==> src/rtl/hex_char_uart_tx.sv <==
// Converts a handshaked 4-bit nibble to its ASCII hex digit and sends it as a UART 8N1 frame.
// Define HEX_NEWLINE_EN to append CR/LF frames after every eighth character.
module hex_char_uart_tx #(
  parameter int unsigned CLKS_PER_BIT  = 434,
  parameter int unsigned UPPERCASE_HEX = 1
) (
  input  logic       clk,
  input  logic       reset_n,
  input  logic       go,
  input  logic [3:0] character,
  output logic       character_done,
  output logic       tx,
  output logic       busy
);

  localparam int unsigned BAUD_W = (CLKS_PER_BIT > 1) ? $clog2(CLKS_PER_BIT) : 1;
  localparam logic [BAUD_W-1:0] BAUD_LAST = BAUD_W'(CLKS_PER_BIT - 1);

`ifdef HEX_NEWLINE_EN
  // CR and LF are the start-bit phases of the two newline frames
  typedef enum logic [2:0] {IDLE, START, DATA, STOP, DONE, CR, LF} state_t;
  localparam logic [1:0] FR_CHAR = 2'd0;
  localparam logic [1:0] FR_CR   = 2'd1;
  localparam logic [1:0] FR_LF   = 2'd2;
  logic [1:0] frame_q, frame_d;
  logic [2:0] line_q, line_d;
`else
  typedef enum logic [2:0] {IDLE, START, DATA, STOP, DONE} state_t;
`endif

  state_t            state_q, state_d;
  logic [BAUD_W-1:0] baud_q, baud_d, baud_inc;
  logic [2:0]        bit_q, bit_d;
  logic [3:0]        nib_q, nib_d;
  logic [7:0]        byte_d;
  logic              tick, start_d, tx_d, done_d, busy_d;

  function automatic logic [7:0] hex_ascii(input logic [3:0] n);
    logic [7:0] base;
    if (n < 4'd10)               base = 8'h30;
    else if (UPPERCASE_HEX != 0) base = 8'h37;
    else                         base = 8'h57;
    return base + {4'h0, n};
  endfunction

  // state register
  always_ff @(posedge clk or negedge reset_n) begin
    if (!reset_n) state_q <= IDLE;
    else          state_q <= state_d;
  end

  // next state, counters and next output values
  always_comb begin
    state_d  = state_q;
    baud_d   = baud_q;
    bit_d    = bit_q;
    nib_d    = nib_q;
`ifdef HEX_NEWLINE_EN
    frame_d  = frame_q;
    line_d   = line_q;
`endif
    tick     = (baud_q == BAUD_LAST);
    baud_inc = baud_q + BAUD_W'(1);

    case (state_q)
      IDLE: begin
        if (go) begin
          nib_d   = character;
          baud_d  = '0;
          state_d = START;
        end
      end
`ifdef HEX_NEWLINE_EN
      START, CR, LF: begin
`else
      START: begin
`endif
        if (tick) begin
          baud_d  = '0;
          bit_d   = '0;
          state_d = DATA;
        end else begin
          baud_d = baud_inc;
        end
      end
      DATA: begin
        if (tick) begin
          baud_d = '0;
          if (bit_q == 3'd7) state_d = STOP;
          else               bit_d   = bit_q + 3'd1;
        end else begin
          baud_d = baud_inc;
        end
      end
      STOP: begin
        if (tick) begin
          baud_d  = '0;
          state_d = DONE;
`ifdef HEX_NEWLINE_EN
          if (frame_q == FR_CHAR) begin
            line_d = line_q + 3'd1;
            if (line_q == 3'd7) begin
              frame_d = FR_CR;
              state_d = CR;
            end
          end else if (frame_q == FR_CR) begin
            frame_d = FR_LF;
            state_d = LF;
          end
`endif
        end else begin
          baud_d = baud_inc;
        end
      end
      DONE: begin
        if (!go) begin
          state_d = IDLE;
`ifdef HEX_NEWLINE_EN
          frame_d = FR_CHAR;
`endif
        end
      end
      default: state_d = IDLE;
    endcase

    byte_d = hex_ascii(nib_d);
`ifdef HEX_NEWLINE_EN
    if (frame_d == FR_CR)      byte_d = 8'h0D;
    else if (frame_d == FR_LF) byte_d = 8'h0A;
    start_d = (state_d == START) || (state_d == CR) || (state_d == LF);
`else
    start_d = (state_d == START);
`endif

    tx_d = 1'b1;
    if (start_d)               tx_d = 1'b0;
    else if (state_d == DATA)  tx_d = byte_d[bit_d];
    done_d = (state_d == DONE);
    busy_d = (state_d != IDLE);
  end

  // datapath and registered outputs
  always_ff @(posedge clk or negedge reset_n) begin
    if (!reset_n) begin
      baud_q         <= '0;
      bit_q          <= '0;
      nib_q          <= '0;
      tx             <= 1'b1;
      character_done <= 1'b0;
      busy           <= 1'b0;
`ifdef HEX_NEWLINE_EN
      frame_q        <= FR_CHAR;
      line_q         <= '0;
`endif
    end else begin
      baud_q         <= baud_d;
      bit_q          <= bit_d;
      nib_q          <= nib_d;
      tx             <= tx_d;
      character_done <= done_d;
      busy           <= busy_d;
`ifdef HEX_NEWLINE_EN
      frame_q        <= frame_d;
      line_q         <= line_d;
`endif
    end
  end

endmodule

==> config.mk <==
export PLATFORM = asap7
export DESIGN_NAME = hex_char_uart_tx
export DESIGN_NICKNAME = d
export VERILOG_FILES = /design/src/rtl/hex_char_uart_tx.sv
export SDC_FILE = /design/constraint.sdc
export NUM_CORES = 1
export LEC_CHECK = 0
export BUFFER_PORTS_ARGS = -buffer_cell BUFx2_ASAP7_75t_R
export CAP_MARGIN = 5
export CORE_UTILIZATION = 30
export CORNER = BC
export DETAILED_ROUTE_END_ITERATION = 10
export PLACE_DENSITY = 0.46
export SKIP_CTS_REPAIR_TIMING = 1
export SYNTH_ARGS = -nofsm -noshare
export SYNTH_HDL_FRONTEND = slang
export SYNTH_SLANG_ARGS = --single-unit
==> constraint.sdc <==
# times in ps, capacitances in fF
create_clock -name clk -period 402 [get_ports clk]
set_input_delay 20.1 -clock clk [delete_from_list [all_inputs] [get_ports clk]]
set_output_delay 20.1 -clock clk [all_outputs]
set_load 2 [all_outputs]
# Word-level counts from Yosys, hierarchy flattened
# Index checks and enable logic that the tools add are counted.
# word_totals
output_inout_bits	3
regBits	22
elab_cells	48
in_bits	7
# op_classes
addsub	3
reduce_logical	5
order_cmp	2
eq_ne	10
muxes	21
# ops
op	n
3-bit 2-to-1 mux	10
9-bit 2-to-1 mux	2
9-bit one-hot mux with 2 select lines	1
3-bit one-hot mux with 5 select lines	1
9-bit by 1-bit adder with 9-bit output (second input constant)	1
3-bit by 2-bit == test with 1-bit output (second input constant)	3
3-bit == test (second input constant)	3
9-bit == test (second input constant)	1
8-bit by 4-bit adder with 8-bit output	1
4-bit 2-to-1 mux	2
3-bit by 1-bit == test with 1-bit output (second input constant)	2
3-bit one-hot mux with 2 select lines	1
3-bit by 4-bit < comparator with 1-bit output (second input constant)	1
4-bit < comparator (second input constant)	1
3-bit by 1-bit adder with 3-bit output (second input constant)	1
1-bit binary-select mux with 3-bit select	1
3-bit logical NOT	1
1-bit 2-to-1 mux	3
3-bit nonzero test	1
3-bit OR reduction	1
2-bit inequality test (second input constant)	1
2-bit AND reduction	1
2-bit nonzero test	1

# Logic depth before layout (Yosys ltp)
# Gate-level depths: netlist (run 1).
# logic_depth
depth_word	9
depth_mapped	9
mapped_depth_nobuf	8

# Worst setup path before layout (run 1)
# Ideal clock, no wire load.
# synth_path
path_kind	register to register
from	register baud_q[0]
to	register tx
stages_incl_launch_ff	9
setup_ps	14.7
n_path_buf	1
arrival_time_ps	229.3
slack_ps	158.0
t_required_ps	387.3
cell_sequence	DFFASRHQNx1 > OR2x2 > OR5x1 > BUFx6f > OR4x1 > OA211x2 > OAI21x1 > OA33x2 > OA31x2
# synth_via
elab_chain_len	7
# synth_rtl
item	line	text
start: declaration	32	logic [BAUD_W-1:0] baud_q, baud_d, baud_inc;
start signal: assignment	156	baud_q <= baud_d;
9-bit == test (*)	62	tick = (baud_q == BAUD_LAST);
3-bit 2-to-1 mux (on tied branches)	87, 78	
3-bit one-hot mux with 2 select lines	65	case (state_q)
1-bit binary-select mux with 3-bit select	137	else if (state_d == DATA) tx_d = byte_d[bit_d];
1-bit 2-to-1 mux (not written as such)	137	
1-bit 2-to-1 mux	137	
1-bit 2-to-1 mux (*)	136	if (start_d) tx_d = 1'b0;
named net tx_d	36	logic tick, start_d, tx_d, done_d, busy_d;
end signal: assignment	159	tx <= tx_d;
end: declaration	12	output logic tx,
# Mark *: on every way through the listed nets, which the timed path passes. The rest lies on a longest branch. The select of a mux whose other input is x is not followed.
# A chain may end at the register's enable or synchronous reset.

# Worst setup path in the final report (run 1)
# layout_path
from	register state_q[1]
to	register tx
# layout_via
elab_chain_len	9
# layout_rtl
item	line	text
start: declaration	31	state_t state_q, state_d;
start signal: assignment	49	else state_q <= state_d;
3-bit logical NOT	65	
4-bit 2-to-1 mux	65	
4-bit < comparator	40	if (n < 4'd10) base = 8'h30;
3-bit 2-to-1 mux	40	
8-bit by 4-bit adder with 8-bit output	43	return base + {4'h0, n};
1-bit binary-select mux with 3-bit select	137	
1-bit 2-to-1 mux (not written as such)	137	
1-bit 2-to-1 mux	137	
1-bit 2-to-1 mux (*)	136	
named net tx_d	36	
# Marks and branches as above.

==> results of run 1 <==
-- layout make-up --
cell class              count  area share
tie cells                  21     0.04008
multi-input cells          98      0.4434
clock buffers               4     0.01272
repair buffers             13     0.04135
flip-flops and latches     21      0.3473
inverters                  21     0.04135
well taps                  58     0.07379
-- layer usage --
metal	track usage	wire [µm]	vias to the layer above
M4	0.01095	24	9
M5	0.01352	7	0
M2	0.1132	158	772
M6	0	0	0
M3	0.07903	156	48
M1	-	-	546
M7	0	0	-
-- layout by cell type, fill, tap and decap left out, types with 6 or more instances in the layout --
cell / instances
OR3x1_ASAP7_75t_R: 8
INVx1_ASAP7_75t_R: 19
BUFx2_ASAP7_75t_R: 17
NAND2x1_ASAP7_75t_R: 13
NOR2x1_ASAP7_75t_R: 7
AO21x1_ASAP7_75t_R: 11
AND3x1_ASAP7_75t_R: 13
OR2x2_ASAP7_75t_R: 7
DFFASRHQNx1_ASAP7_75t_R: 21
TIEHIx1_ASAP7_75t_R: 21
OAI21x1_ASAP7_75t_R: 6
-- path summary, 6_finish.rpt --
path	slack, ps	endpoint	startpoint	cells after the start
max	132	tx	state_q[1]	7
min	2	baud_q[6]	reset_n	2
max reg2reg	132	tx	state_q[1]	7
min reg2reg	49	baud_q[2]	baud_q[2]	1
max in group asynchronous	361	tx	reset_n	2
min in group clk	11	character_done	go	4
-- state kept, by name, summed over array words and instances (netlist names) --
name / cells
state_q: 2
bit_q: 3
nib_q: 4
character_done: 1
tx: 1
baud_q: 9
busy: 1
-- per-stage QoR --
stage          power (mW)  utilization  area [µm²]  cells
2_1_floorplan      0.1741            -       20.70    168
3_3_place_gp       0.1836       0.3522       22.34    228
3_5_place_dp       0.1840       0.3522       22.34    228
4_1_cts            0.2213       0.3568       22.63    232
5_1_grt            0.2293       0.3614       22.92    236
6_report           0.2205       0.3614       22.92    236
-- power breakdown --
part | total [mW] | internal, mW | switching (mW)
Combinational | 0.0706 | 0.0381 | 0.0325
Sequential | 0.112 | 0.0880 | 0.0242
Clock | 0.0377 | 0.0134 | 0.0243
Total | 0.221 | 0.139 | 0.0811
-- cell families (layout without fill, tap and decap cells) --
group	Yosys count	after routing
AOI/OAI and AO/OA	30	30
xor gates and xnor gates	2	2
buffers and inverters	28	38
DFF	21	21
other	1	21
and+or+nand+nor	66	66
==> metrics, run 1 <==
status finished, final reports clean; Avg Inst Size Synth approximately 0.13 µm²; IO Port Bufs 9; TritonCTS sink count 21; final sum of negative setup slack 0 ps; gp weighted congestion about 0.54; minimum period implied by the final worst setup slack roughly 270 ps; Yosys top cell by area DFFASRHQNx1_ASAP7_75t_R; area growth from synthesis to layout 15.59%; kind of start point of the critical path flip-flop; fill cell count approximately 330; CP Data Required Time about 430 ps; endpoints failing hold 0; worst voltage drop across the vdd grid about 1.4 mV; instance count of the mapped netlist 148; arrival time reported for the critical path endpoint between 200 and 300 ps; Setup Viol. Count Final 0; die extent in y between 10 and 15 µm; leading post-synthesis cells by cell area DFFASRHQNx1_ASAP7_75t_R (40%), AND3x1_ASAP7_75t_R (5.7%), NAND2x1_ASAP7_75t_R (5.7%), AO21x1_ASAP7_75t_R (4.9%), INVx1_ASAP7_75t_R (4.2%); Vias roughly 1400; share of layout cells above drive strength 1 0.2191; critical path cell sequence AND4x1 -> OR2x2 -> AOI221x1 -> NOR2x1 -> AND3x1 -> OR4x1 -> OA31x2; Die W 10.13 µm; footprint of the multi-input gates ~10 µm²; HPWL reported at the end of detailed placement 261.2 µm; clock root cell BUFx2_ASAP7_75t_R; All-Layer GR Usage 0.04423; full die area 102.6 µm²; yosys warns 1; worst setup slack before clock tree synthesis around 140 ps; number of nets in the final layout ~190; max-slew violations 0; slack of the critical path 131.8 ps; average vias per placed instance just under 6; part of the Yosys area used for sequential elements 0.4015; Post-synth top cells DFFASRHQNx1_ASAP7_75t_R (21), INVx1_ASAP7_75t_R (19), AND3x1_ASAP7_75t_R (13), NAND2x1_ASAP7_75t_R (13), AO21x1_ASAP7_75t_R (11); leading cell type by number of instances after synthesis DFFASRHQNx1_ASAP7_75t_R; synthesized-area fraction occupied by and/or/nand/nor cells 0.3132; number of register bits inferred by synthesis 21; adder-cell share of the synthesized area 0; top cell type's share of synthesized area 0.4015; cell leakage power 11.45 nW; number of search-and-repair iterations in the first detailed-routing pass 2; boundary pin count 10; GR Overflow Total 0; Worst Setup End Kind flip-flop; clock edge transition at the registers on the reported setup and hold paths roughly 27 ps; number of max-capacitance violations reported 0; Crit path largest cell delay about 78 ps; post-detailed-route DRC marker count 0; distinct cell type count after synthesis 33; Power per Cell Area between 9000 and 10000 nW/µm²; RSZ-0062 raised after global routing false; crit share post-route 0.6723; dominant synthesized flop cell DFFASRHQNx1_ASAP7_75t_R; parity-gate share of the synthesized area counting xor and xnor cells 0.01618; Fin Clk Skew approximately 3.1 ps; Skew-Pair Late Insertion Delay 35 ps; FF/Latch Area roughly 8 µm²; First DRT Iteration DRCs 47; # diodes 0; Initial Util 0.3126; combinational family with the most area after synthesis simple AND/OR/NAND/NOR gates; synthesized-area fraction occupied by ao, oa, aoi and oai cells 0.1831; number of routed nets with antenna violations 0; worst slew pin tran roughly 83 ps; minimum hold slack 2.408 ps; Wirelength per Cell ~1.5 µm; critical path buffer and inverter count 0; maximum frequency from static timing analysis roughly 3700 MHz; worst-path fanout max 12; netlist area before placement roughly 20 µm²; critical path start-end classification reg -> reg; gate family responsible for the most delay along the worst path simple AND/OR/NAND/NOR gates; worst slew slack as a fraction of its limit 0.7408; number of H-tree branching levels 1; core box area between 60 and 70 µm²; total CTS buffers 3; cell with the biggest individual delay on the critical path DFFASRHQNx1_ASAP7_75t_R; floorplan row count 29; path category of the worst min-delay check in -> async; CTS tree built; Clock Tree Buf Depth 2; maximum number of pins on one net before global-route repair 22; global-route wire length before repair about 570 µm; async set-or-reset flop fraction in the synthesized netlist 1.000; final WL ~350 µm; vias in the first global route 1236
Power figures use the tool's default switching activity.
==> run 2, diff against run 1 <==
--- a/config.mk
+++ b/config.mk
@@ -5,6 +5,7 @@
 export SDC_FILE = /design/constraint.sdc
 export NUM_CORES = 1
 export LEC_CHECK = 0
+export ABC_AREA = 1
 export BUFFER_PORTS_ARGS = -buffer_cell BUFx2_ASAP7_75t_R
 export CAP_MARGIN = 5
 export CORE_UTILIZATION = 30
==> constraint.sdc (replaced) <==
# times in ps, capacitances in fF
create_clock -name clk -period 250 [get_ports clk]
set_input_delay 12.5 -clock clk [delete_from_list [all_inputs] [get_ports clk]]
set_output_delay 12.5 -clock clk [all_outputs]
set_load 2 [all_outputs]
==> metrics, run 2 <==
routed length on M2 200 µm (+27%); top cell type's share of synthesized area 0.3341 (-0.06732); critical path start-end classification reg -> reg; final sum of negative setup slack 0 ps (unchanged); global-route wire length before repair 691 µm (+21%); CTS tree built; launching instance or port of the critical path character_done; maximum number of pins on one net before global-route repair 22 (unchanged); most common library cell in the layout ignoring fill and taps INVx1_ASAP7_75t_R; gp weighted congestion 0.5452 (+0.65%); dominant synthesized flop cell DFFASRHQNx1_ASAP7_75t_R; yosys warns 1 (unchanged); reg2reg start character_done; die extent in y 10.91 µm (+7.7%); endpoints failing hold 0 (unchanged); Clock Tree Buf Depth 2 (unchanged); worst slew slack as a fraction of its limit 0.7862 (+0.04540); average vias per placed instance 5.412 (-7.1%); arrival time reported for the critical path endpoint 259 ps (-36 ps); M3 WL post-DR 198 µm (+27%); First DRT Iteration DRCs 16 (-66%); Top Layer Used M5; floorplan row count 32 (+10%); full die area 119.1 µm² (+16%); instance count of the mapped netlist 192 (+30%); detailed-routed wire length on M4 20 µm (-17%); CP Data Required Time 274 ps (-153 ps); max reg flops 9 (unchanged); async set-or-reset flop fraction in the synthesized netlist 1.000 (unchanged); post-route non-filler standard cell count 296 (+25%); Avg Inst Size Synth 0.1241 µm² (-7.4%); Wirelength per Cell 1.443 µm (-1.6%); TritonCTS sink count 21 (unchanged); post-layout instance area 28.07 µm² (+22%); Cell Count Post-Placement 285 (+25%); Top reg by flops baud_q; worst voltage drop across the vdd grid 2.819 mV (+100%); leading post-synthesis cells by cell area DFFASRHQNx1_ASAP7_75t_R (33%), NAND2x1_ASAP7_75t_R (7.7%), INVx1_ASAP7_75t_R (7.0%), OAI21x1_ASAP7_75t_R (6.9%), NOR2x1_ASAP7_75t_R (5.5%); worst setup slack before clock tree synthesis 9.637 ps (-125.8 ps); core box area 76.52 µm² (+21%); fill cell count 401 (+20%); worst setup path endpoint tx; max-slew violations 0 (unchanged); final WL 427 µm (+23%); status finished, final reports clean; minimum period implied by the final worst setup slack 235.0 ps (-35.25 ps); Setup Viol. Count Final 0 (unchanged); leading registers by flop count baud_q x9, nib_q x4, bit_q x3; RSZ-0062 raised after global routing false; Initial Util 0.3114 (-0.001287); minimum hold slack 0.4323 ps (-1.975 ps); crit share post-route 0.9400 (+0.2677); part of the Yosys area used for sequential elements 0.3341 (-0.06732); Vias 1602 (+17%); number of H-tree branching levels 1 (unchanged); number of routed nets with antenna violations 0 (unchanged); slack of the critical path 15.00 ps (-116.8 ps); maximum frequency from static timing analysis 4255 MHz (+15%); number of nets in the final layout 240 (+29%); internal reg-to-reg setup slack 15 ps (-117 ps); GR Overflow Total 0 (unchanged); post-place instance area 27.02 µm² (+21%); share of layout cells above drive strength 1 0.2500 (+0.03090); Worst Setup End Kind flip-flop; HPWL reported at the end of detailed placement 333.8 µm (+28%); cell leakage power 14.91 nW (+30%); distinct cell type count after synthesis 25 (-24%); boundary pin count 10 (unchanged); Die W 10.91 µm (+7.7%); number of max-capacitance violations reported 0 (unchanged); # diodes 0 (unchanged); worst-path fanout max 8 (-4); Worst Reg2Reg Path Length in Cells 14 (+7); kind of start point of the critical path flip-flop; area growth from synthesis to layout 17.81%; vias in the first global route 1487 (+20%); netlist area before placement 23.82 µm² (+20%); Post-synth top cells INVx1_ASAP7_75t_R (38), DFFASRHQNx1_ASAP7_75t_R (21), NAND2x1_ASAP7_75t_R (21), NOR2x1_ASAP7_75t_R (15), OAI21x1_ASAP7_75t_R (14); Yosys top cell by area DFFASRHQNx1_ASAP7_75t_R; Skew-Pair Late Insertion Delay 37 ps (+2 ps); IO Port Bufs 9 (unchanged); leading cell type by number of instances after synthesis INVx1_ASAP7_75t_R; Fin Clk Skew 3.266 ps (+0.1305 ps); path category of the worst min-delay check in -> async; Power per Cell Area 15170 nW/µm² (+58%); clock root cell BUFx2_ASAP7_75t_R; worst slew pin tran 68.41 ps (-14.53 ps); clock edge transition at the registers on the reported setup and hold paths 29 ps (+2 ps); post-detailed-route DRC marker count 0 (unchanged); All-Layer GR Usage 0.04536 (+0.001122); number of search-and-repair iterations in the first detailed-routing pass 2 (unchanged); number of register bits inferred by synthesis 21 (unchanged); total CTS buffers 3 (unchanged); Critical R2R Capture tx; top library cells by usage in the layout, fill and taps aside INVx1_ASAP7_75t_R (37), NAND2x1_ASAP7_75t_R (21), DFFASRHQNx1_ASAP7_75t_R (21), TIEHIx1_ASAP7_75t_R (21), BUFx2_ASAP7_75t_R (18)
[run 2: changes by cell type after synthesis, moves of 6 or more]
cell	previous run	this run
OR2x2_ASAP7_75t_R	7	0
NOR2x1_ASAP7_75t_R	7	15
OAI21x1_ASAP7_75t_R	6	14
INVx1_ASAP7_75t_R	19	38
OR3x1_ASAP7_75t_R	8	1
NAND2x1_ASAP7_75t_R	13	21
AOI21x1_ASAP7_75t_R	3	9
NAND3x1_ASAP7_75t_R	1	7
[run 2: how the worst min path moves through the flow]
stage,from,to,slack (ps),cells after the start
2_1_floorplan,reset_n,tx,-13,0
3_3_place_gp,reset_n,baud_q[4],25,1
3_5_place_dp,reset_n,baud_q[4],26,1
4_1_cts,reset_n,baud_q[4],-18,1
5_1_grt,reset_n,tx,0.8,4
6_report,reset_n,tx,0.4,4
[run 2: logic make-up after synthesis]
kind of cell    after synthesis  synth area share
xor+xnor                      2           0.01346
compound gates               46            0.2093
other cells                   1          0.001836
simple gates                 73            0.3213
buf+inv                      49            0.1200
flops                        21            0.3341
[run 2: critical path: stages (launching register included)]
cell	delay (ps)
DFFASRHQNx1_ASAP7_75t_R	46
BUFx6f_ASAP7_75t_R	20
NAND2x2_ASAP7_75t_R	11
NOR2x2_ASAP7_75t_R	15
INVx2_ASAP7_75t_R	13
NAND2x1_ASAP7_75t_R	13
INVx2_ASAP7_75t_R	10
NOR3x1_ASAP7_75t_R	14
NOR2x2_ASAP7_75t_R	19
NAND2x1_ASAP7_75t_R	10
NAND2x1_ASAP7_75t_R	11
NAND2x1_ASAP7_75t_R	8
NAND2x1_ASAP7_75t_R	11
OAI21x1_ASAP7_75t_R	8
AOI21x1_ASAP7_75t_R	9
[run 2: layout make-up]
| type | instances | area (µm²) | area share |
|---|---|---|---|
| clock buffer | 4 | 0.4520 | 0.01610 |
| inverter | 42 | 1.997 | 0.07117 |
| multi-input combinational | 121 | 12.96 | 0.4618 |
| sequential | 21 | 7.961 | 0.2836 |
| tap | 64 | 1.866 | 0.06649 |
| tie | 21 | 0.9185 | 0.03273 |
| timing repair buffer | 23 | 1.910 | 0.06805 |
[run 2: power by group]
group          leakage, nW  switching (mW)  internal (mW)
combinational         12.3           0.106         0.0834
clock                0.359          0.0427         0.0435
sequential            2.29          0.0186          0.132
[run 2: through the flow]
step / total power [mW] / utilization
finish: 0.4258 / 0.3668
global route: 0.4444 / 0.3668
CTS: 0.4265 / 0.3590
detailed placement: 0.3408 / 0.3531
global placement: 0.3416 / 0.3531
floorplan: 0.3160 / -
[run 2: metal layers]
layer,vias to the layer above,GRT usage
M1,659,-
M2,890,0.1128
M3,45,0.08397
M4,8,0.01204
M5,0,0.01215
M6,0,0
M7,-,0
==> run 3, diff against run 2 <==
--- a/config.mk
+++ b/config.mk
@@ -8,6 +8,7 @@
 export ABC_AREA = 1
 export BUFFER_PORTS_ARGS = -buffer_cell BUFx2_ASAP7_75t_R
 export CAP_MARGIN = 5
+export CORE_MARGIN = 2
 export CORE_UTILIZATION = 30
 export CORNER = BC
 export DETAILED_ROUTE_END_ITERATION = 10
==> metrics, run 3 (synthesis results as in run 2) <==
status finished, final reports clean; # diodes 0 (unchanged); clock edge transition at the registers on the reported setup and hold paths 29 ps (about the same); share of layout cells above drive strength 1 0.2424 (-0.007576); CTS tree built; leading registers by flop count baud_q x9, nib_q x4, bit_q x3; arrival time reported for the critical path endpoint 258 ps (about the same); final cell utilization of the core 0.3647 (-0.002096); maximum number of pins on one net before global-route repair 22 (unchanged); Initial Util 0.3114 (unchanged); number of routed nets with antenna violations 0 (unchanged); Power per Cell Area 15040 nW/µm² (-0.89%); minimum period implied by the final worst setup slack 234.5 ps (-0.5186 ps); full die area 166.7 µm² (+40%); Fin Clk Skew 2.631 ps (-0.6351 ps); net switching power of the design 165.6 µW (-0.76%); post-detailed-route DRC marker count 0 (unchanged); Skew-Pair Late Insertion Delay 36 ps (about the same); Setup Viol. Count Final 0 (unchanged); top library cells by usage in the layout, fill and taps aside INVx1_ASAP7_75t_R (38), NAND2x1_ASAP7_75t_R (21), DFFASRHQNx1_ASAP7_75t_R (21), TIEHIx1_ASAP7_75t_R (21), BUFx2_ASAP7_75t_R (18); fill cell count 406 (+1.2%); internal cell power 254.0 µW (-1.9%); final sum of negative setup slack 0 ps (unchanged); max-slew violations 0 (unchanged); total CTS buffers 3 (unchanged); CP Data Required Time 273 ps (about the same); share of total power in combinational logic 0.430 (-0.014); endpoints failing hold 0 (unchanged); global-route wire length before repair 693 µm (+0.29%); First DRT Iteration DRCs 15 (-1); All-Layer GR Usage 0.03214 (-0.01322); number of search-and-repair iterations in the first detailed-routing pass 2 (unchanged); worst-path fanout max 8 (unchanged); gp weighted congestion 0.5541 (+1.6%); Vias 1587 (-0.94%); cell leakage power 14.81 nW (-0.62%); GR Overflow Total 0 (unchanged); portion of total power attributed to the clock network 0.204 (+0.002); area growth from synthesis to layout 17.13%; worst voltage drop across the vdd grid 3.167 mV (+12%); average vias per placed instance 5.380 (-0.60%); most common library cell in the layout ignoring fill and taps INVx1_ASAP7_75t_R; Wirelength per Cell 1.461 µm (+1.3%); number of max-capacitance violations reported 0 (unchanged); Worst Setup End Kind flip-flop; internal reg-to-reg setup slack 16 ps (about the same); number of H-tree branching levels 1 (unchanged); crit share post-route 0.9379 (-0.002074); switching part of the total power 0.3947 (+0.002772); floorplan row count 32 (unchanged); RSZ-0062 raised after global routing false; Reg power frac 0.366 (+0.012); vias in the first global route 1456 (-2.1%); maximum frequency from static timing analysis 4265 MHz (+0.22%); worst slew pin tran 68.90 ps (+0.4846 ps); kind of start point of the critical path flip-flop; worst slew slack as a fraction of its limit 0.7847 (-0.001514); clock root cell BUFx2_ASAP7_75t_R; critical path start-end classification reg -> reg; core box area 76.52 µm² (unchanged); path category of the worst min-delay check in -> async; TritonCTS sink count 21 (unchanged); die extent in y 12.91 µm (+18%); final WL 431 µm (+0.94%); Top reg by flops baud_q; number of nets in the final layout 239 (-0.42%); max reg flops 9 (unchanged); Die W 12.91 µm (+18%); Clock Tree Buf Depth 2 (unchanged); boundary pin count 10 (unchanged); IO Port Bufs 9 (unchanged); HPWL reported at the end of detailed placement 343.8 µm (+3.0%); total power 419.6 µW (-1.5%)
-- run 3: cell types whose count changed in the layout (fill, tap and decap cells not counted) --
| cell | before | now |
|---|---|---|
| BUFx6f_ASAP7_75t_R | 2 | 1 |
| INVx1_ASAP7_75t_R | 37 | 38 |
| INVx2_ASAP7_75t_R | 4 | 3 |
-- run 3: stage by stage --
step / worst slack [ps] / instance area (µm²) / std cells / hold WS (ps)
5_1_grt: 2.800 / 27.91 / 295 / -0.1691
6_report: 15.52 / 27.91 / 295 / 0.7521
3_5_place_dp: 18.37 / 27.02 / 285 / 25.18
4_1_cts: 14.52 / 27.47 / 289 / -17.54
3_3_place_gp: 19.34 / 27.02 / 285 / 25.10
2_1_floorplan: 26.85 / 24.70 / 212 / -13.29
-- run 3: routing by layer --
metal / wire length (µm) / vias to the layer above / GRT usage / share of wire
M7: 0 / - / 0 / 0
M6: 0 / 0 / 0 / 0
M1: - / 657 / - / -
M4: 21 / 5 / 0.008610 / 0.049
M5: 5 / 0 / 0.008576 / 0.012
M2: 208 / 885 / 0.08033 / 0.48
M3: 195 / 40 / 0.05904 / 0.45
-- run 3: worst paths after layout --
path	start	end	depth (start not counted)
setup / recovery	character_done	tx	14
setup reg to reg	character_done	tx	14
min in group clk	character[0]	nib_q[0]	4
max in group asynchronous	reset_n	bit_q[1]	5
hold / removal	reset_n	tx	4
hold reg to reg	nib_q[3]	nib_q[3]	1
-- run 3: power by group through the flow --
stage	sequential [mW]	clock [mW]	combinational, mW
2_1_floorplan	0.154	0	0.162
5_1_grt	0.155	0.0914	0.191
3_3_place_gp	0.157	0	0.179
3_5_place_dp	0.157	0	0.179
4_1_cts	0.154	0.0877	0.180
6_report	0.154	0.0857	0.180
-- run 3: layout make-up --
type / instances / area (µm²) / share of cell area
repair buffers: 22 / 1.764 / 0.06322
inverters: 42 / 1.983 / 0.07106
multi-input cells: 121 / 12.96 / 0.4645
tie cells: 21 / 0.9185 / 0.03292
well taps: 64 / 1.866 / 0.06688
clock buffers: 4 / 0.4520 / 0.01620
flip-flops and latches: 21 / 7.961 / 0.2853
-- run 3: critical path, cell delays in order (launching register included) --
cell,delay [ps]
DFFASRHQNx1_ASAP7_75t_R,46
BUFx6f_ASAP7_75t_R,19
INVx8_ASAP7_75t_R,9
NOR2x1_ASAP7_75t_R,10
NAND2x1_ASAP7_75t_R,19
NAND2x1_ASAP7_75t_R,14
INVx2_ASAP7_75t_R,10
NOR3x1_ASAP7_75t_R,14
NOR2x2_ASAP7_75t_R,19
NAND2x1_ASAP7_75t_R,10
NAND2x1_ASAP7_75t_R,11
NAND2x1_ASAP7_75t_R,8
NAND2x1_ASAP7_75t_R,10
OAI21x1_ASAP7_75t_R,8
AOI21x1_ASAP7_75t_R,9
